<file path="src/rtl/xnor_cmp_pipe.sv">
// xnor_cmp_pipe: two-stage bitwise XNOR comparator with popcount score,
// threshold match, equality flag and optional handshake statistics.
// Ports: clk, rst (sync, active-high); in_valid/in_ready/a/b operand
// handshake; out_valid/out_ready/y/score/match/full_eq result handshake;
// stats_clr, txn_cnt, eq_cnt statistics (live only with XNOR_CMP_STATS_EN).
module xnor_cmp_pipe #(
  parameter int WIDTH  = 8,
  parameter int THRESH = WIDTH,
  localparam int SW    = $clog2(WIDTH + 1)
) (
  input  logic             clk,
  input  logic             rst,
  input  logic             in_valid,
  output logic             in_ready,
  input  logic [WIDTH-1:0] a,
  input  logic [WIDTH-1:0] b,
  output logic             out_valid,
  input  logic             out_ready,
  output logic [WIDTH-1:0] y,
  output logic [SW-1:0]    score,
  output logic             match,
  output logic             full_eq,
  input  logic             stats_clr,
  output logic [15:0]      txn_cnt,
  output logic [15:0]      eq_cnt
);

  localparam logic [31:0] THR = 32'(THRESH);

  logic             stall;
  logic             v1;
  logic [WIDTH-1:0] y1;
  logic [SW-1:0]    pc;
  logic             mt;
  logic             eq1;

  // A full output register that is not taken freezes the whole pipe.
  assign stall    = out_valid && !out_ready;
  assign in_ready = !stall;

  always_ff @(posedge clk) begin
    if (rst) begin
      v1 <= 1'b0;
      y1 <= '0;
    end else if (!stall) begin
      v1 <= in_valid;
      if (in_valid) begin
        y1 <= ~(a ^ b);
      end
    end
  end

  always_comb begin
    pc = '0;
    for (int i = 0; i < WIDTH; i++) begin
      pc = pc + SW'(y1[i]);
    end
  end

  // THRESH = 0 makes this constant 1.
  assign mt  = 32'(pc) >= THR;
  assign eq1 = &y1;

  always_ff @(posedge clk) begin
    if (rst) begin
      out_valid <= 1'b0;
      y         <= '0;
      score     <= '0;
      match     <= 1'b0;
      full_eq   <= 1'b0;
    end else if (!stall) begin
      out_valid <= v1;
      if (v1) begin
        y       <= y1;
        score   <= pc;
        match   <= mt;
        full_eq <= eq1;
      end
    end
  end

`ifdef XNOR_CMP_STATS_EN
  logic fire;

  assign fire = out_valid && out_ready;

  always_ff @(posedge clk) begin
    if (rst || stats_clr) begin
      txn_cnt <= '0;
      eq_cnt  <= '0;
    end else if (fire) begin
      if (txn_cnt != 16'hFFFF) begin
        txn_cnt <= txn_cnt + 16'd1;
      end
      if (full_eq && eq_cnt != 16'hFFFF) begin
        eq_cnt <= eq_cnt + 16'd1;
      end
    end
  end
`else
  logic unused_stats_clr;

  assign unused_stats_clr = stats_clr;
  assign txn_cnt          = '0;
  assign eq_cnt           = '0;
`endif

endmodule

</file>
<file path="config.mk">
export PLATFORM = asap7
export DESIGN_NAME = xnor_cmp_pipe
export DESIGN_NICKNAME = d
export VERILOG_FILES = /design/src/rtl/xnor_cmp_pipe.sv
export SDC_FILE = /design/constraint.sdc
export NUM_CORES = 1
export LEC_CHECK = 0
export BUFFER_PORTS_ARGS = -buffer_cell BUFx2_ASAP7_75t_R
export CAP_MARGIN = 20
export CELL_PAD_IN_SITES_DETAIL_PLACEMENT = 0
export CELL_PAD_IN_SITES_GLOBAL_PLACEMENT = 1
export CORE_MARGIN = 1
export CORE_UTILIZATION = 30
export CORNER = BC
export DETAILED_ROUTE_END_ITERATION = 6
export GPL_ROUTABILITY_DRIVEN = 0
export HOLD_SLACK_MARGIN = 5.0
export PLACE_DENSITY = 0.76
export REMOVE_ABC_BUFFERS = 1
export SYNTH_ARGS = -nofsm -noshare
export SYNTH_HDL_FRONTEND = slang
export SYNTH_SLANG_ARGS = --single-unit
</file>
<file path="constraint.sdc">
# times in ps, capacitances in fF
create_clock -name clk -period 300 [get_ports clk]
set_input_delay 30 -clock clk [delete_from_list [all_inputs] [get_ports clk]]
set_output_delay 30 -clock clk [all_outputs]
set_load 2 [all_outputs]
</file>
# ---- Word-level counts from Yosys, hierarchy flattened
# Cells that the tools add are included.
dict set report word_totals {
  latch_bits 0
  elab_cells 24
  mem_count 0
  register_bits 24
  out_inout_bits 48
  rom_bits 0
  mem_bits_rw 0
  inputBits 21
}
dict set report op_classes {
  muxes 0
  addsub 7
  bitwise_logic 3
  n_div 0
  n_reduce_logical 6
  multipliers 0
  eq_ne 0
  order_cmp 1
  shifts 0
}
# operator count
set op_table {}
lappend op_table {{adder 4 x 1 -> 4 bit} 4}
lappend op_table {{NOT 8 bit} 1}
lappend op_table {{AND reduction 8 bit} 1}
lappend op_table {{XOR 8 bit} 1}
lappend op_table {{adder 3 x 1 -> 4 bit} 1}
lappend op_table {{greater-or-equal comparator 4 bit, second input constant} 1}
lappend op_table {{AND reduction 2 bit} 2}
lappend op_table {{adder 2 x 1 -> 3 bit} 1}
lappend op_table {{adder 1 x 1 -> 2 bit} 1}
lappend op_table {{zero test 1 bit} 2}
lappend op_table {{logical AND 1 bit} 1}
lappend op_table {{NOT 1 bit} 1}

# ---- Depth between registers and ports, before layout
# Gate-level depths: netlist of the first run.
dict set report logic_depth {
  ltp_word 8
  mapped_depth 9
  depth_no_buf 9
}

# ---- Worst setup path before layout of the first run
# Ideal clock, no wire load.
dict set report synth_path {
  path_type {register to register}
  startpoint {register y1[1]}
  endpoint {register score[1]}
  arrival_time_ps 322.8
  setup_ps 10.1
  path_buffers 0
  period_less_slack_ps 332.9
  required_ps 289.9
  path_stages_with_launch 9
  setup_slack_ps -32.9
  cell_sequence {DFFHQNx1 -> FAx1 -> FAx1 -> INVx1 -> FAx1 -> OR2x2 -> FAx1 -> OR3x4 -> OA211x2}
}
dict set report synth_via {
  elab_chain_len 7
}
# item line_no
set synth_rtl {}
lappend synth_rtl {{start, declared} 32} ;# logic [WIDTH-1:0] y1;
lappend synth_rtl {{start signal, assigned} 48} ;# y1 <= ~(a ^ b);
lappend synth_rtl {{adder 1 x 1 -> 2 bit} 56} ;# pc = pc + SW'(y1[i]);
lappend synth_rtl {{adder 2 x 1 -> 3 bit} 56}
lappend synth_rtl {{adder 3 x 1 -> 4 bit} 56}
lappend synth_rtl {{adder 4 x 1 -> 4 bit (4 in a row)} 56}
lappend synth_rtl {{named net pc[1]} 33} ;# logic [SW-1:0] pc;
lappend synth_rtl {{end signal, assigned} 75} ;# score <= pc;
lappend synth_rtl {{end, declared} 20} ;# output logic [SW-1:0] score,
# The timed path passes the listed nets, and every way through them passes these cells.
# A chain may end at the register's enable or synchronous reset.

# ---- Worst setup path after layout of the first run
# Same ends and word-level chain as after synthesis.

==> run metrics, run 1 <==
Finished Layout Cells 244; Max VDD drop 0.00244 V; violated checks negative setup slack; # nets final 214; Mapped Cells 147; final wirelength 301 µm; Chip Width 9.81 µm; DP Wirelength 254 µm; port bufs 35; pin count of the biggest net entering global routing 20; Leak 0.0135 µW; row count 28; combinational family with the most area after synthesis buffers and inverters; synthesized area 18.3 µm²; critical path type register to register; Worst-Margin Slew 79.3 ps; placed insts 235; fin crit period 317 ps; Setup crit start kind register; Max clock buf depth 2; Pwr Density 12,900 nW/µm²; power consumption 286 µW; CTS tree done; xor/xnor share of the synthesized area 0.0877; clock skew 2.73 ps; CORE AREA 58.8 µm²; Initial Util 0.311; fin. max-slew vios 0; WHS Endpoint score[3]; CTS sink count 22; 1st-iter DRT viols 7; Max Cap Viol 0; Worst Reg2Reg Path Length in Cells 8; DRC 0; status finished with violations; Root Driver BUFx2; vias 1,189; Hold Path Stages 3; Hold Path Origin rst; worst rel slew slack 0.752; Fin. Hold Viols 0; routed vias/inst 4.87; Die ar. 96.2 µm²; post-synthesis adder-cell area fraction 0.0447; mean area per synthesized cell 0.124 µm²; setup violators final 2; critical-path cell list FAx1, FAx1, INVx1, FAx1, OR2x2, FAx1, OR3x4, OA211x2; Clock Latency Late Sink 35 ps; Top Ports 69; fmax 3.15 GHz; most used cell, CP FAx1; RSZ-0062 raised after global routing yes; CTS clk-pin slew, worst paths 27 ps; FF-to-FF setup slack -17 ps; remaining antenna violation count 0; sequential area share after synthesis 0.351; first-pass GRT wire length 487 µm; H-tree Lvls 1; fin worst setup slack -17.0 ps; Worst Path Max Fanout 2; Distinct cells, synth 24; cts repair resizes 0; total gr overflow 0; Antenna Cells 0; worst r2r src y1[1]; fin crit share 1.06; Compound-Gate Fraction of Synth Area 0.164; crit path capture type register; Critical Path RT 335 ps; Inserted Clock Buffers 3; vias in the first global route 1,175; share of layout cells above drive strength 1 0.479; register bit total from synthesis 22; Crit path arrival time 352 ps; area share of and/or/nand/nor cells after synthesis 0.140; Area growth syn-to-layout 20.7%; worst flop-to-flop path endpoint score[1]; synth warn 1; total track usage 0.0395; routed length per instance 1.23 µm; drt first pass iters 4; die extent in y 9.81 µm; slowest stage cell, crit path DFFHQNx1; Hold Crit Class input pin to register; Crit path largest cell delay 49 ps
[how the worst max path moves through the flow]
stage,from,to,slack [ps],cells after the start
finish,y1[1],score[1],-17,8
global route,y1[1],score[1],-28,8
CTS,y1[0],score[1],-19,8
detailed placement,y1[1],score[1],-36,8
global placement,y1[1],score[1],-30,8
floorplan,y1[1],score[1],-33,8
[critical path, delay by kind of cell, from the launching register on]
family	cells	cell delay, ps
compound gates	1	26
buf+inv	1	13
flops	1	49
simple gates	2	58
fa+ha+maj	4	170
[where the power goes]
group	internal, µW	total (µW)	switching [µW]
Clock	21.7	55.5	33.8
Combinational	58.1	104	46.1
Sequential	121	126	4.95
[state kept, by name, summed over array words and instances, names as in the netlist]
signal and flops:
out_valid 1, score 4, v1 1, y 8, y1 8
[Yosys cell counts, drive strengths merged]
cell type	number	share of area
BUF	38	0.16
DFFHQN	22	0.35
INV	21	0.054
OA211	19	0.12
NAND2	10	0.051
XNOR2	8	0.070
OR3	7	0.046
AO21	4	0.019
FA	4	0.045
NOR2	3	0.018
AOI21	2	0.013
OA21	2	0.011
OR2	2	0.0096
XOR2	2	0.018
NOR3	1	0.0088
OR5	1	0.0064
TIELO	1	0.0024
[layout make-up]
| class | count | area, µm² |
|---|---|---|
| clock buffer | 4 | 0.335 |
| inverter | 21 | 0.991 |
| fill | 327 | 36.7 |
| tap | 56 | 1.63 |
| timing repair buffer | 44 | 3.32 |
| sequential | 22 | 6.42 |
| multi-input combinational | 65 | 7.98 |
| tie | 32 | 1.40 |
[placed cells by master, fill, tap and decap left out, drive strengths merged, types with 3 or more instances in the layout]
cell type   n
AO21        4
BUF        48
DFFHQN     22
FA          4
INV        21
NAND2      10
NOR2        3
OA211      19
OR3         7
TIELO      32
XNOR2       8
[layer usage]
layer / part of all wire / vias up / wire, µm / GRT usage
M7: 0 / - / 0 / 0
M6: 0 / 0 / 0 / 0
M5: 0.093 / 0 / 28 / 0.0293
M4: 0.12 / 38 / 35 / 0.0230
M3: 0.40 / 86 / 119 / 0.0663
M2: 0.39 / 586 / 117 / 0.0783
M1: - / 479 / - / -
[timing repair]
action,4_1_cts,5_1_grt
setup buffers,2,2
hold endpoints to repair,3,0
endpoints found under the setup margin,2,3
hold buffers,1,0
pin swaps,6,4
[cell families (layout without fill, tap and decap cells)]
group | after synthesis | in the layout
flip-flops | 22 | 22
buffers and inverters | 59 | 69
other | 1 | 32
adder cells (fa/ha/maj) | 4 | 4
AND/OR/NAND/NOR | 24 | 24
XOR/XNOR | 10 | 10
AO/OA/AOI/OAI | 27 | 27
[metrics by stage]
| step | cell area, µm² | util | worst slack [ps] | hold slack, ps | setup TNS [ps] |
|---|---|---|---|---|---|
| after floorplan | 16.8 | - | -33.3 | 24.7 | -51.5 |
| after global placement | 21.3 | 0.363 | -30.1 | 42.1 | -45.9 |
| after detailed placement | 21.3 | 0.363 | -36.0 | 42.2 | -56.9 |
| after CTS | 21.9 | 0.373 | -18.9 | 13.0 | -27.0 |
| after global routing | 22.1 | 0.375 | -27.6 | 11.1 | -45.1 |
| final | 22.1 | 0.375 | -17.0 | 13.6 | -21.2 |
No activity file was read; power rests on OpenSTA's default activity.
==> run 2, diff against run 1 <==
PLACE_DENSITY = 0.71   (was 0.76)
clock period = 350 ps   (was 300 ps; I/O delays follow)
==> run 2 against run 1 <==
Effect of this change: the run now ends clean; sequential share of layout area up 0.75 points; sequential cell count unchanged; global-route usage up 0.067 points; combinational power down 24%; core utilization down 0.94 points; register-to-register slack better by 31 ps; clock power down 21%; highest routed layer unchanged; final cell count down 2.5%; maximum frequency down 5.6%; clock skew up 0.16 ps; largest power group unchanged; largest cell class unchanged; total power down 19%; die area unchanged.
==> run metrics, run 2 (synthesized netlist as in run 1, its figures left out) <==
first-pass GRT wire length 501 µm; clock skew 2.90 ps; die extent in y 9.81 µm; Pwr Density 10,700 nW/µm²; share of layout cells above drive strength 1 0.462; Hold Path Stages 2; H-tree Lvls 1; CTS tree done; Root Driver BUFx2; Antenna Cells 0; Max Cap Viol 0; vias in the first global route 1,179; setup violators final 0; DP Area 21.2 µm²; port bufs 35; Critical Path Source y1[1]; Worst Path Max Fanout 4; hold_buf cts 0; Hold Path Origin rst; 1st-iter DRT viols 27; FF-to-FF setup slack 14 ps; CTS sink count 22; Top Registers y1 x8, y x8, score x4; crit path capture type register; Die ar. 96.2 µm²; most common cell after layout, fill and taps aside BUFx2; Max VDD drop 0.00185 V; fill count 311; fin. max-slew vios 0; remaining antenna violation count 0; routed vias/inst 4.80; Area growth syn-to-layout 17.7%; fin worst setup slack 14.2 ps; fin crit share 0.959; pin count of the biggest net entering global routing 20; Inserted Clock Buffers 3; Clock Latency Late Sink 36 ps; multi-input logic area 7.98 µm²; Fin. Hold Viols 0; WHS 6.42 ps; setup TNS 0 ps; WHS Endpoint out_valid; CTS clk-pin slew, worst paths 28 ps; critical path type register to register; Critical Path RT 386 ps; Max clock buf depth 2; most frequent cells in the layout BUFx2, TIELOx1, DFFHQNx1; Crit path arrival time 371 ps; routed length per instance 1.26 µm; row count 28; Initial Util 0.311; Worst Reg2Reg Path Length in Cells 8; DRC 0; fmax 2.98 GHz; Finished Cell Area 21.5 µm²; total track usage 0.0402; total gr overflow 0; status complete, no violations; pre-CTS setup slack 11.9 ps; Worst-Margin Slew 79.4 ps; register area 6.42 µm²; Hold Crit Class input pin to register; cts repair resizes 0; worst flop-to-flop path endpoint score[1]; # nets final 208; final wirelength 301 µm; RSZ-0062 raised after global routing no; post-CTS setup buffers 0; DP Wirelength 251 µm; Leak 0.0130 µW; Top Ports 69; worst rel slew slack 0.752; vias 1,142; Chip Width 9.81 µm; fin crit period 336 ps; CORE AREA 58.8 µm²; drt first pass iters 3; Setup crit start kind register; worst r2r src y1[1]
run 2: cell count changes in the layout (fill, tap and decap cells not counted), sizes merged:
| cell | previous run | this run |
|---|---|---|
| BUF | 48 | 41 |
| INV | 21 | 22 |
run 2: per-layer routing:
layer | global-route usage | up-vias | wire [µm]
M7 | 0 | - | 0
M6 | 0 | 0 | 0
M5 | 0.0245 | 0 | 21
M4 | 0.0247 | 37 | 34
M3 | 0.0673 | 77 | 120
M2 | 0.0832 | 561 | 123
M1 | - | 467 | -
run 2: critical path: stages (launching register included):
cell and delay [ps]:
DFFHQNx1 49, FAx1 42, FAx1 54, INVx1 13
FAx1 50, OR2x2 28, FAx1 38, OR3x4 35
OA211x2 26
run 2: power by group:
part	internal [µW]	switching, µW
logic	41.2	37.5
registers	104	4.30
clock network	13.4	30.5
run 2: per-stage QoR:
step	total power [µW]	utilization	std cells
after floorplan	174	-	140
after global placement	190	0.361	234
after detailed placement	191	0.361	234
after CTS	232	0.366	238
after global routing	239	0.366	238
final	231	0.366	238
run 2: how the worst max path moves through the flow:
stage	end	slack, ps	depth (start not counted)
global placement	score[1]	12	8
finish	score[1]	14	8
CTS	score[1]	13	8
global route	score[1]	2	8
detailed placement	score[1]	12	8
floorplan	score[1]	17	8
run 2: area by class of cell:
cell class              instances  share of cell area
clock buffers                   3              0.0102
inverters                      21              0.0461
flip-flops and latches         22               0.298
repair buffers                 38               0.131
tie cells                      32              0.0650
well taps                      56              0.0759
multi-input cells              65               0.371
clock inverters                 1             0.00339
==> run 3, diff against run 2 <==
clock period = 330 ps   (was 350 ps; I/O delays follow)
==> run 3 against run 2 <==
Effect of this change: maximum frequency rose by 5.1%; largest power group unchanged; worst hold slack improved by 8.9 ps; clock skew fell by 0.50 ps.
==> run metrics, run 3 (synthesized netlist as in run 1, its figures left out) <==
status complete, no violations; WHS 15.3 ps; fill count 325; register area 6.42 µm²; fin. max-slew vios 0; WHS Endpoint score[3]; remaining antenna violation count 0; routed length per instance 1.22 µm; CTS clk-pin slew, worst paths 29 ps; worst flop-to-flop path endpoint score[1]; internal power 177 µW; routed vias/inst 4.84; Finished Cell Area 22.0 µm²; CTS tree done; Max Cap Viol 0; critical path type register to register; CORE AREA 58.8 µm²; fin worst setup slack 10.5 ps; Clock Latency Late Sink 36 ps; Setup crit start kind register; total gr overflow 0; Chip Width 9.81 µm; row count 28; DRC 0; Max VDD drop 0.00226 V; Top Ports 69; Critical Path RT 366 ps; setup violators final 0; CTS sink count 22; Reg power frac 0.446; pin count of the biggest net entering global routing 20; # nets final 214; 1st-iter DRT viols 21; Logic pwr share 0.369; clock share of power 0.185; DP Wirelength 252 µm; Inserted Clock Buffers 3; Die ar. 96.2 µm²; share of layout cells above drive strength 1 0.479; fmax 3.13 GHz; sw power 80.0 µW; fin crit share 0.968; Initial Util 0.311; Finished Layout Cells 244; sw frac 0.311; multi-input logic area 7.98 µm²; final wirelength 298 µm; Leak 0.0134 µW; Hold Crit Class input pin to register; Hold Path Stages 3; placed insts 235; Worst-Margin Slew 78.2 ps; fin crit period 320 ps; crit path capture type register; Area growth syn-to-layout 20.5%; Hold Path Origin rst; DP Area 21.3 µm²; most common cell after layout, fill and taps aside BUFx2; Worst Path Max Fanout 2; Root Driver BUFx2; most frequent cells in the layout BUFx2, TIELOx1, DFFHQNx1; port bufs 35; Pwr Density 11,700 nW/µm²; cts repair resizes 0; worst rel slew slack 0.756; Max clock buf depth 2; first-pass GRT wire length 490 µm; FF-to-FF setup slack 10 ps; die extent in y 9.81 µm; vias 1,182; Worst Reg2Reg Path Length in Cells 8; total track usage 0.0396; Crit path arrival time 356 ps; Top Registers y1 x8, y x8, score x4; Fin. Hold Viols 0; pre-CTS setup slack -5.77 ps; Antenna Cells 0; clock skew 2.39 ps; drt first pass iters 2; H-tree Lvls 1; vias in the first global route 1,166; worst r2r src y1[1]
[run 3: per-layer routing]
layer	GRT usage	vias to the layer above	wire length, µm
M7	0	-	0
M6	0	0	0
M5	0.0218	0	18
M4	0.0226	37	35
M3	0.0686	88	122
M2	0.0829	578	122
M1	-	479	-
[run 3: critical path, cell delays in order (launching register included)]
cell and delay, ps:
DFFHQNx1 49, FAx1 42, FAx1 42, INVx1 14
FAx1 49, OR2x2 24, FAx1 38, OR3x4 35
OA211x2 26
[run 3: through the flow]
| stage | setup TNS (ps) | util | power, µW |
|---|---|---|---|
| floorplan | -3.33 | - | 185 |
| global placement | -3.30 | 0.363 | 206 |
| detailed placement | -5.77 | 0.363 | 206 |
| CTS | 0 | 0.370 | 252 |
| global route | -2.05 | 0.375 | 265 |
| finish | 0 | 0.375 | 257 |
[run 3: area by class of cell]
class                      instances  share of cell area
clock inverter                     1             0.00331
timing repair buffer              44               0.151
multi-input combinational         65               0.362
tie                               32              0.0635
sequential                        22               0.291
clock buffer                       3             0.00993
inverter                          21              0.0450
tap                               56              0.0741
[run 3: repair_timing]
| action | CTS | global route |
|---|---|---|
| setup endpoints to repair | 1 | 1 |
| pin swaps | 2 | 5 |
| setup buffers | 1 | 3 |
| hold buffers | 1 | 0 |
| endpoints found under the hold margin | 2 | 0 |
[run 3: how the worst max path moves through the flow]
stage | from | to | slack (ps)
after floorplan | y1[1] | score[1] | -3
after global placement | y1[1] | score[1] | -3
after detailed placement | y1[1] | score[1] | -6
after CTS | y1[0] | score[1] | 5
after global routing | y1[1] | score[1] | -2
final | y1[1] | score[1] | 10
[run 3: power groups by stage]
stage               combinational, µW  clock [µW]  sequential, µW
floorplan                        65.8           0             119
global placement                 87.1           0             119
detailed placement               87.6           0             119
CTS                              89.4        47.7             115
global route                     99.5        49.8             115
finish                           95.0        47.5             115
